### config.mk
export PLATFORM = asap7
export DESIGN_NAME = mem_responder_flat
export DESIGN_NICKNAME = d
export VERILOG_FILES = /design/src/rtl/mem_responder_if.sv /design/src/rtl/mem_responder.sv /design/src/flat_wrapper.sv
export SDC_FILE = /design/constraint.sdc
export NUM_CORES = 1
export LEC_CHECK = 0
export BUFFER_PORTS_ARGS = -buffer_cell BUFx2_ASAP7_75t_R
export CELL_PAD_IN_SITES_DETAIL_PLACEMENT = 1
export CELL_PAD_IN_SITES_GLOBAL_PLACEMENT = 2
export CORE_AREA = 1 1 14.6 14.8
export CORNER = WC
export CTS_BUF_LIST = BUFx4_ASAP7_75t_R
export CTS_CLUSTER_DIAMETER = 30
export CTS_CLUSTER_SIZE = 10
export DETAILED_ROUTE_END_ITERATION = 8
export DIE_AREA = 0 0 15.6 15.8
export PLACE_DENSITY_LB_ADDON = 0.2
export SLEW_MARGIN = 20
export SYNTH_ARGS = -nofsm -noshare
export SYNTH_HDL_FRONTEND = slang
export SYNTH_SLANG_ARGS = --single-unit
### constraint.sdc
# times in ps, capacitances in fF
create_clock -name clk -period 630 [get_ports clk]
set_clock_uncertainty 5 [all_clocks]
set_input_delay 94.5 -clock clk [delete_from_list [all_inputs] [get_ports clk]]
set_output_delay 94.5 -clock clk [all_outputs]
set_load 10 [all_outputs]
### src/rtl/mem_responder_if.sv
//==============================================================================
// Module      : mem_responder_if
// Description : Request/response handshake between the control FSM
//               (master) and the memory responder (slave).
// Revision    : 1.0 - initial release
//==============================================================================
`default_nettype none

interface mem_responder_if;
    logic        memread;
    logic        memwrite;
    logic [15:0] addr;
    logic [15:0] wdata;
    logic [15:0] rdata;
    logic        ready;

    modport master (
        output memread, memwrite, addr, wdata,
        input  rdata, ready
    );

    modport slave (
        input  memread, memwrite, addr, wdata,
        output rdata, ready
    );
endinterface

`default_nettype wire

### src/rtl/mem_responder.sv
//==============================================================================
// Module      : mem_responder
// Description : Serves memread/memwrite strobes from a synchronous block RAM
//               or a small memory-mapped I/O page (LED, SW, CYCLE, STATUS).
//               Every transaction ends with a one-cycle ready pulse.
// Revision    : 1.0 - initial release
//==============================================================================
`default_nettype none

module mem_responder #(
    parameter int          RAM_WAIT = 1,          // RAM read latency, 1..3
    parameter logic [15:0] IO_BASE  = 16'hFF00    // first address of the I/O page
) (
    input  wire logic        clk,
    input  wire logic        reset,               // asynchronous, active-low
    mem_responder_if.slave   bus,
    output logic [15:0]      ram_addr,
    output logic [15:0]      ram_wdata,
    output logic             ram_we,
    input  wire logic [15:0] ram_rdata,
    input  wire logic [15:0] sw,
    output logic [15:0]      led
);

    typedef enum logic [2:0] {
        IDLE = 3'd0,
        RD   = 3'd1,
        WR   = 3'd2,
        IO   = 3'd3,
        DONE = 3'd4
    } state_t;

    // Wait counter runs 0..RAM_WAIT-1; the RD cycle holding this value is the last.
    localparam logic [1:0] WAIT_LAST = 2'(RAM_WAIT - 1);

    state_t      state;
    state_t      state_next;

    logic [15:0] addr_q;        // address frozen at accept
    logic [15:0] wdata_q;       // write data frozen at accept
    logic        is_wr_q;       // accepted transaction is a write
    logic [1:0]  wait_cnt;
    logic [15:0] rdata_q;
    logic [15:0] led_q;
    logic [15:0] cycle_q;
    logic [1:0]  status_q;      // bit0 strobe conflict, bit1 unmapped I/O access

    logic        accept;
    logic        req_is_io;
    logic [15:0] io_offset;

    assign accept    = (state == IDLE) && (bus.memread || bus.memwrite);
    assign req_is_io = (bus.addr >= IO_BASE);
    assign io_offset = addr_q - IO_BASE;

    assign bus.rdata = rdata_q;
    assign ram_addr  = addr_q;
    assign ram_wdata = wdata_q;
    assign led       = led_q;

    // State register; reset abandons any in-flight transaction.
    always_ff @(posedge clk or negedge reset) begin
        if (!reset) begin
            state <= IDLE;
        end else begin
            state <= state_next;
        end
    end

    // Next-state and Moore outputs (ready in DONE, ram_we in WR).
    always_comb begin
        state_next = state;
        bus.ready  = 1'b0;
        ram_we     = 1'b0;
        case (state)
            IDLE: begin
                if (bus.memwrite) begin
                    state_next = req_is_io ? IO : WR;
                end else if (bus.memread) begin
                    state_next = req_is_io ? IO : RD;
                end
            end
            RD: begin
                if (wait_cnt == WAIT_LAST) begin
                    state_next = DONE;
                end
            end
            WR: begin
                ram_we     = 1'b1;
                state_next = DONE;
            end
            IO: begin
                state_next = DONE;
            end
            DONE: begin
                bus.ready  = 1'b1;
                state_next = IDLE;
            end
            default: begin
                state_next = IDLE;
            end
        endcase
    end

    // Request latch, RAM read capture, I/O register access and STATUS flags.
    always_ff @(posedge clk or negedge reset) begin
        if (!reset) begin
            addr_q   <= 16'h0000;
            wdata_q  <= 16'h0000;
            is_wr_q  <= 1'b0;
            wait_cnt <= 2'd0;
            rdata_q  <= 16'h0000;
            led_q    <= 16'h0000;
            status_q <= 2'b00;
        end else begin
            if (accept) begin
                // A simultaneous read strobe loses to the write; flag it.
                addr_q   <= bus.addr;
                is_wr_q  <= bus.memwrite;
                wait_cnt <= 2'd0;
                if (bus.memwrite) begin
                    wdata_q <= bus.wdata;
                end
                if (bus.memwrite && bus.memread) begin
                    status_q[0] <= 1'b1;
                end
            end

            if (state == RD) begin
                wait_cnt <= wait_cnt + 2'd1;
                if (wait_cnt == WAIT_LAST) begin
                    rdata_q <= ram_rdata;
                end
            end

            if (state == IO) begin
                case (io_offset)
                    16'd0: begin
                        if (is_wr_q) begin
                            led_q <= wdata_q;
                        end else begin
                            rdata_q <= led_q;
                        end
                    end
                    16'd1: begin
                        if (!is_wr_q) begin
                            rdata_q <= sw;
                        end
                    end
                    16'd2: begin
                        // The write-clear lives in the counter block.
                        if (!is_wr_q) begin
                            rdata_q <= cycle_q;
                        end
                    end
                    16'd3: begin
                        if (is_wr_q) begin
                            status_q <= 2'b00;
                        end else begin
                            rdata_q <= {14'd0, status_q};
                        end
                    end
                    default: begin
                        status_q[1] <= 1'b1;
                        if (!is_wr_q) begin
                            rdata_q <= 16'h0000;
                        end
                    end
                endcase
            end
        end
    end

    // Free-running cycle counter; a write to CYCLE overrides that cycle's increment.
    always_ff @(posedge clk or negedge reset) begin
        if (!reset) begin
            cycle_q <= 16'h0000;
        end else if ((state == IO) && is_wr_q && (io_offset == 16'd2)) begin
            cycle_q <= 16'h0000;
        end else begin
            cycle_q <= cycle_q + 16'd1;
        end
    end

endmodule

`default_nettype wire

### src/flat_wrapper.sv
// flat-port wrapper written by rule: the top's interface ports become plain ports
module mem_responder_flat 
#(
    parameter int          RAM_WAIT = 1,                                   
    parameter logic [15:0] IO_BASE  = 16'hFF00                                    
)
  (clk, reset, ram_addr, ram_wdata, ram_we, ram_rdata, sw, led, bus_memread, bus_memwrite, bus_addr, bus_wdata, bus_rdata, bus_ready);
  mem_responder_if bus_i ();
  input  wire logic clk;
  input  wire logic reset;
  output logic [15:0] ram_addr;
  output logic [15:0] ram_wdata;
  output logic ram_we;
  input  wire logic [15:0] ram_rdata;
  input  wire logic [15:0] sw;
  output logic [15:0] led;
  input wire logic [$bits(bus_i.memread)-1:0] bus_memread;
  input wire logic [$bits(bus_i.memwrite)-1:0] bus_memwrite;
  input wire logic [$bits(bus_i.addr)-1:0] bus_addr;
  input wire logic [$bits(bus_i.wdata)-1:0] bus_wdata;
  output wire logic [$bits(bus_i.rdata)-1:0] bus_rdata;
  output wire logic [$bits(bus_i.ready)-1:0] bus_ready;
  assign bus_i.memread = bus_memread;
  assign bus_i.memwrite = bus_memwrite;
  assign bus_i.addr = bus_addr;
  assign bus_i.wdata = bus_wdata;
  assign bus_rdata = bus_i.rdata;
  assign bus_ready = bus_i.ready;
  mem_responder #(.RAM_WAIT(RAM_WAIT), .IO_BASE(IO_BASE)) u_core (.clk(clk), .reset(reset), .bus(bus_i), .ram_addr(ram_addr), .ram_wdata(ram_wdata), .ram_we(ram_we), .ram_rdata(ram_rdata), .sw(sw), .led(led));
endmodule
# == Word-level counts from Yosys, hierarchy flattened ==
# Cells that the tools add are included.
# totals
regBits,88
in_bits,68
out_inout_bits,66
# op_classes
n_addsub,3
n_lt_le_gt_ge,1
n_eq_ne,10
n_mux,26
bitwise_logic,1
n_reduce_logical,15
# ops
cell,count
2-to-1 mux 16 bit,9
one-hot mux 16 bit (4 select lines),1
"== test 16 x 2 -> 1 bit, second input constant",2
"adder 16 x 1 -> 16 bit, second input constant",1
"== test 16 x 1 -> 1 bit, second input constant",1
"greater-or-equal comparator 16 bit, second input constant",1
zero test 16 bit,1
"subtractor 16 bit, second input constant",1
2-to-1 mux 3 bit,3
one-hot mux 3 bit (3 select lines),1
2-to-1 mux 2 bit,4
2-to-1 mux 1 bit,7
"== test 3 x 2 -> 1 bit, second input constant",2
AND reduction 3 bit,2
logical AND 1 bit,4
"inequality test 2 x 1 -> 1 bit, second input constant",2
AND reduction 2 bit,2
"== test 3 x 1 -> 1 bit, second input constant",1
"== test 3 bit, second input constant",1
zero test 3 bit,1
"inequality test 3 bit, second input constant",1
OR reduction 3 bit,1
"adder 2 x 1 -> 2 bit, second input constant",1
zero test 2 bit,1
5 further kinds,5

# == Logic depth before layout (Yosys ltp) ==
# Gate-level depths: netlist of run 1.
# depth
word_depth,6
depth_mapped,7
mapped_depth_nobuf,5

# == Worst setup path before layout of run 1 ==
# Ideal clock, no wire load.
# synth_path
kind,reg-to-reg
start,"register u_core.addr_q[3], in the netlist u_core.ram_addr[3]"
end,"register u_core.led_q[10], in the netlist u_core.led[10]"
arrival_ps,455.7
t_required_ps,589.4
path_slack_ps,133.7
path_stages_with_launch,7
n_path_buf,1
path_cell_list,DFFASRHQNx1 INVx1 OR5x1 OR4x2 BUFx6f NAND2x1 OA21x2
# synth_between
elab_chain_len,3
# synth_lines
element,line,text
"start, declared",mem_responder.sv:39,logic [15:0] addr_q;
"start signal, assigned",mem_responder.sv:118,addr_q <= bus.addr;
subtractor 16 bit,mem_responder.sv:54,assign io_offset = addr_q - IO_BASE;
zero test 16 bit,mem_responder.sv:137,case (io_offset)
AND reduction 3 bit (no source line),-,
"end signal, assigned",mem_responder.sv:140,led_q <= wdata_q;
"end, declared",mem_responder.sv:44,logic [15:0] led_q;
# Every way passes these cells.
# A chain may end at the register's enable or synchronous reset.

# == Worst setup path after layout of run 1 ==
# layout_path
start,"register u_core.addr_q[9], in the netlist u_core.ram_addr[9]"
end,"register u_core.led_q[9], in the netlist u_core.led[9]"
# The elaborated chain is that of the path after synthesis.

==> run metrics, run 1 <==
Via-to-Cell Ratio 6.40; number of global-route vias before repair about 5000; Area contributors post-synth DFFASRHQNx1, INVx1, NAND2x1; ANT nets after route 0; worst min-delay path class input pin to asynchronous set/reset pin; CTS clk-pin slew, worst paths 40 ps; DR iter-0 viols roughly 110; Post-Syn Area between 60 and 70 um2; clock tree sinks 88; Synth area leader DFFASRHQNx1; Routed wire per std cell a little over 2 um; GRT Residual Overflow 0; Synth cell types 26; Hold-fix buffers, CTS 0; prevailing post-synth register cell DFFASRHQNx1; Max Clock Freq between 1500 and 2000 MHz; first-pass GRT wire length between 2000 and 2500 um; CP endpoint kind flop; Critical Path RT ~690 ps; Post-Syn Instances between 400 and 500; Post-CTS Setup Bufs 0; IO buf count approximately 130; most common cell in the netlist INVx1; Final nets between 700 and 800; post_cts resized 0; Syn. warnings 1; Max Fanout on Critical Path 32; H-tree depth 3; die width 15.6 um; R2R setup slack ~60 ps; Final min period about 570 ps; IO Count 134; DIE AREA 246 um2; total wire length between 1500 and 2000 um; Max IR drop VDD between 1500 and 2000 uV; max_slew headroom between 30% and 40%; Clock Latency Late Sink 94 ps; startpoint types flop; final worst-path cycle share between 90% and 100%; # rows 50; top cell type's share of synthesized area about half; Initial Utilization between 30% and 40%; number of max-cap violations 0; final setup TNS 0 ps; CP arrival between 600 and 700 ps; Hold WS between 15 and 20 ps; largest net degree at the start of global routing 68; Seq/Total Area, Yosys between 50% and 60%; Final Max Slew Viols 0; Mapped Avg Cell Area 0.142 um2; Routability Congestion between 0.5 and 0.6; clock buffer depth 2; HPWL after DPL 1240 um; status complete, no violations; Num CTS Buffers 9; worst slew pin tran approximately 210 ps; # setup viols final 0; Antenna diodes 0; pwr/cell area between 7000 and 8000 nW/um2; endpoints failing hold 0; Pleak about 790 nW; core area ~180 um2; share of layout cells above drive strength 1 about a third; commonest cells in the netlist INVx1, DFFASRHQNx1, NAND2x1; TritonRoute pass-1 iters 3; area delta synth->final 25.9%; Crit Path Category flop to flop; DRC Markers 0; Die Height ~16 um; CTS tree built; FF+latch count, synth 88; via total after detailed routing 4995; RSZ-0062 raised after global routing false; CTS root buf BUFx4; Async SR Flop Fraction 100%; GRT Overall Usage 7.94%
==> layout by cell type (no fill, tap or decap), drive strengths merged, types with 18 or more instances in the layout <==
| cell | Yosys | final |
|---|---|---|
| OAI21 | 20 | 20 |
| AO21 | 37 | 37 |
| TIEHI | 1 | 88 |
| OA21 | 22 | 22 |
| NOR2 | 18 | 18 |
| NAND2 | 39 | 39 |
| INV | 96 | 102 |
| BUF | 25 | 151 |
| AND3 | 27 | 27 |
| DFFASRHQN | 88 | 88 |
==> logic make-up after synthesis <==
family,count (synthesis),share of synthesized area (%)
other,1,0.0668
AND/OR/NAND/NOR,132,18.3
AO/OA/AOI/OAI,112,19.5
buffers and inverters,121,9.47
flip-flops,88,51.0
XOR/XNOR,7,1.71
==> critical path: stages, from the launching register on <==
cell and delay [ps]:
DFFASRHQNx1 111, OR4x1 74, OR5x1 108, OR4x2 154
NAND2x1 41, OA21x2 39
==> cell type report <==
| cell class | instances | area, um2 |
|---|---|---|
| clock buffers | 10 | 1.02 |
| inverters | 96 | 4.20 |
| clock inverters | 6 | 0.437 |
| tie cells | 88 | 3.85 |
| repair buffers | 141 | 10.8 |
| fillers | 1229 | 101 |
| multi-input cells | 251 | 25.9 |
| flip-flops and latches | 88 | 33.4 |
| well taps | 100 | 2.92 |
==> sequential cells by signal, summed over array words and instances, names as in the netlist <==
| register | cells |
|---|---|
| u_core.bus.rdata | 16 |
| u_core.cycle_q | 16 |
| u_core.is_wr_q | 1 |
| u_core.led | 16 |
| u_core.ram_addr | 16 |
| u_core.ram_wdata | 16 |
| u_core.state | 3 |
| u_core.status_q | 2 |
| u_core.wait_cnt | 2 |
==> metrics by stage <==
step                utilization [%]  cell area [um2]  worst slack, ps  std cells  total power [W]
floorplan                         -             69.3              134        548         0.000482
global placement               43.9             80.3             74.1        761         0.000547
detailed placement             43.9             80.3             64.4        761         0.000550
CTS                            44.7             81.8             58.4        777         0.000618
global route                   45.0             82.4             37.6        780         0.000637
finish                         45.0             82.4             60.1        780         0.000613
==> final timing paths <==
check,endpoint,from,cells past startpoint
max,u_core.led[9],u_core.ram_addr[9],5
min,u_core.ram_wdata[9],reset,2
max reg2reg,u_core.led[9],u_core.ram_addr[9],5
min reg2reg,u_core.is_wr_q,u_core.is_wr_q,1
max in group asynchronous,u_core.ram_wdata[14],reset,3
min in group clk,u_core.ram_addr[2],bus_addr[2],2
==> power by group <==
group          total [W]  internal, W  switching (W)
Sequential      0.000194     0.000164      0.0000298
Combinational   0.000350     0.000111       0.000238
Clock          0.0000695    0.0000253      0.0000442
==> layer usage <==
metal	routed length [um]	vias up	global-route usage [%]
M1	-	1865	-
M4	119	85	2.53
M5	86	0	3.21
M3	712	260	14.8
M7	0	-	0
M6	0	0	0
M2	661	2785	18.7
(Power assumes the default switching activity.)
==> run 2, diff against run 1 <==
- CORE_AREA: 1 1 14.6 14.8 -> 1 1 15.9 16.1
- DIE_AREA: 0 0 15.6 15.8 -> 0 0 16.9 17.1
==> run 2 against run 1 <==
Maximum frequency is 0.65% lower. First-iteration DRC count is 39% higher. Via count hardly changed. Cell area is 0.25% lower. Combinational power hardly changed. Worst setup slack worse by 3.7 ps. Critical path depth is 1 higher. Global-route usage is 0.89 points lower. Clock power is 0.7% higher. Hold slack better by 0.072 ps. Sequential cell count stayed put. Highest routed layer unchanged.
==> run metrics, run 2 (synthesized netlist as in run 1, its figures left out) <==
status complete, no violations; DR WL M4 118 um (-0.84%); M3 WL 768 um (+7.9%); Critical Path RT 687 ps (-6 ps); IO buf count 133 (unchanged); Routed wire per std cell 2.11 um (+4.1%); DR iter-0 viols 147 (+39%); number of global-route vias before repair 4975 (-0.22%); Final nets 742 (-0.13%); switching share of total power 51.1% (+0.17 points); DRC Markers 0 (unchanged); dpl cells 773 (+1.6%); Combinational Power Share 56.8% (-0.2 points); Final min period 574 ps (+3.74 ps); Antenna diodes 0 (unchanged); internal cell power 0.000300 W (-0.19%); Switch Pwr 0.000314 W (+0.47%); Non-Filler Instances 789 (+1.2%); crit-path most repeated cell OR4x1; IO Count 134 (unchanged); CTS tree built; largest net degree at the start of global routing 54 (-21%); RSZ-0062 raised after global routing false; die width 16.9 um (+8.3%); # rows 55 (+10%); TritonRoute pass-1 iters 4 (+1); Setup WS pre-CTS 65.1 ps (+0.697 ps); Final Max Slew Viols 0 (unchanged); Critical Path, Cell by Cell OR4x1 > OR5x1 > BUFx2 > OR4x1 > OA222x2 > OAI21x1; DIE AREA 289 um2 (+17%); Num CTS Buffers 9 (unchanged); final worst-path cycle share 91.1% (+0.59 points); CP endpoint kind flop; r2r worst-path depth 6 (+1); H-tree depth 3 (unchanged); worst min-delay path class input pin to flop; ANT nets after route 0 (unchanged); most common cell after layout, fill and taps aside BUFx2; Die Height 17.1 um (+8.2%); post_cts resized 0 (unchanged); Hold-fix buffers, CTS 0 (unchanged); first-pass GRT wire length 2580 um (+3.9%); final setup TNS 0 ps (unchanged); via total after detailed routing 4996 (+0.020%); # setup viols final 0 (unchanged); most frequent cells in the layout BUFx2, INVx1, DFFASRHQNx1, TIEHIx1, NAND2x1; endpoints failing hold 0 (unchanged); area delta synth->final 25.6%; Hold WS 19.3 ps (+0.0717 ps); slowest CP cell DFFASRHQNx1; Max Fanout on Critical Path 11 (-66%); worst slew pin tran 216 ps (+5.75 ps); CTS root buf BUFx4; Initial Utilization 29.7% (-6.1 points); clock tree sinks 88 (unchanged); Clock Latency Late Sink 96 ps (about the same); share of layout cells above drive strength 1 33.6% (-0.098 points); max_slew headroom 32.5% (-1.8 points); Post-CTS Setup Bufs 0 (unchanged); Pleak 781 nW (-1.3%); Flop pwr share 31.8% (about the same); pwr/cell area 7470 nW/um2 (+0.40%); Via-to-Cell Ratio 6.33 (-1.1%); total wire length 1660 um (+5.3%); Routability Congestion 0.552 (-0.85%); number of max-cap violations 0 (unchanged); Crit Path Category flop to flop; Clk pwr share 11.4% (about the same); worst setup margin 56.4 ps (-3.74 ps); Max Clock Freq 1740 MHz (-0.65%); worst stage delay on the critical path 111 ps (-42 ps); core area 221 um2 (+21%); CP arrival 631 ps (-2 ps); GRT Overall Usage 7.05% (-0.89 points); clock buffer depth 2 (unchanged); GRT Residual Overflow 0 (unchanged); worst hold path depth 2; Max IR drop VDD 1630 uV (+3.2%); startpoint types flop; M2 WL 701 um (+6.1%); CTS clk-pin slew, worst paths 39 ps (about the same); HPWL after DPL 1310 um (+5.5%)
run 2: cell count changes in the layout (fill, tap and decap cells not counted), sizes merged:
cell and change:
BUF -1
run 2: final timing paths:
check / startpoint / end / slack, ps
worst min register to register: u_core.is_wr_q / u_core.is_wr_q / 91
worst min-delay path: bus_addr[4] / u_core.ram_addr[4] / 19
min in group asynchronous: reset / u_core.bus.rdata[8] / 25
max in group asynchronous: reset / u_core.led[4] / 411
worst max register to register: u_core.ram_addr[11] / u_core.bus.rdata[11] / 56
worst max-delay path: u_core.ram_addr[11] / u_core.bus.rdata[11] / 56
run 2: area by class of cell:
class                           count  area (um2)
Fill cell                        1372         138
Sequential cell                    88        33.4
Timing Repair Buffer              140        10.3
Inverter                           96        4.20
Clock inverter                      6       0.437
Tie cell                           88        3.85
Clock buffer                       10        1.02
Multi-Input combinational cell    251        25.9
Tap cell                          110        3.21
run 2: layer usage:
layer | track usage (%) | share of wire, % | vias up
M7 | 0 | 0 | -
M6 | 0 | 0 | 0
M5 | 2.87 | 4.5 | 0
M4 | 2.20 | 7.1 | 89
M3 | 13.1 | 46 | 271
M2 | 16.7 | 42 | 2773
M1 | - | - | 1863
run 2: power by group through the flow:
| stage | clock [W] | sequential (W) | combinational [W] |
|---|---|---|---|
| finish | 0.0000700 | 0.000195 | 0.000349 |
| global route | 0.0000760 | 0.000198 | 0.000365 |
| CTS | 0.0000720 | 0.000196 | 0.000352 |
| detailed placement | 0 | 0.000199 | 0.000352 |
| global placement | 0 | 0.000198 | 0.000349 |
| floorplan | 0 | 0.000189 | 0.000294 |
run 2: worst max-delay path: cells and delay by family, from the launching register on:
| kind | cells | cell delay, ps |
|---|---|---|
| AND/OR/NAND/NOR | 3 | 283 |
| flip-flops | 1 | 111 |
| AO/OA/AOI/OAI | 2 | 90 |
| buffers and inverters | 1 | 48 |
run 2: through the flow:
step                util, %  area [um2]  power (W)
finish                 37.3        82.2   0.000614
global route           37.3        82.2   0.000639
CTS                    37.3        82.2   0.000620
detailed placement     36.6        80.8   0.000550
global placement       36.6        80.8   0.000547
floorplan                 -        69.3   0.000482
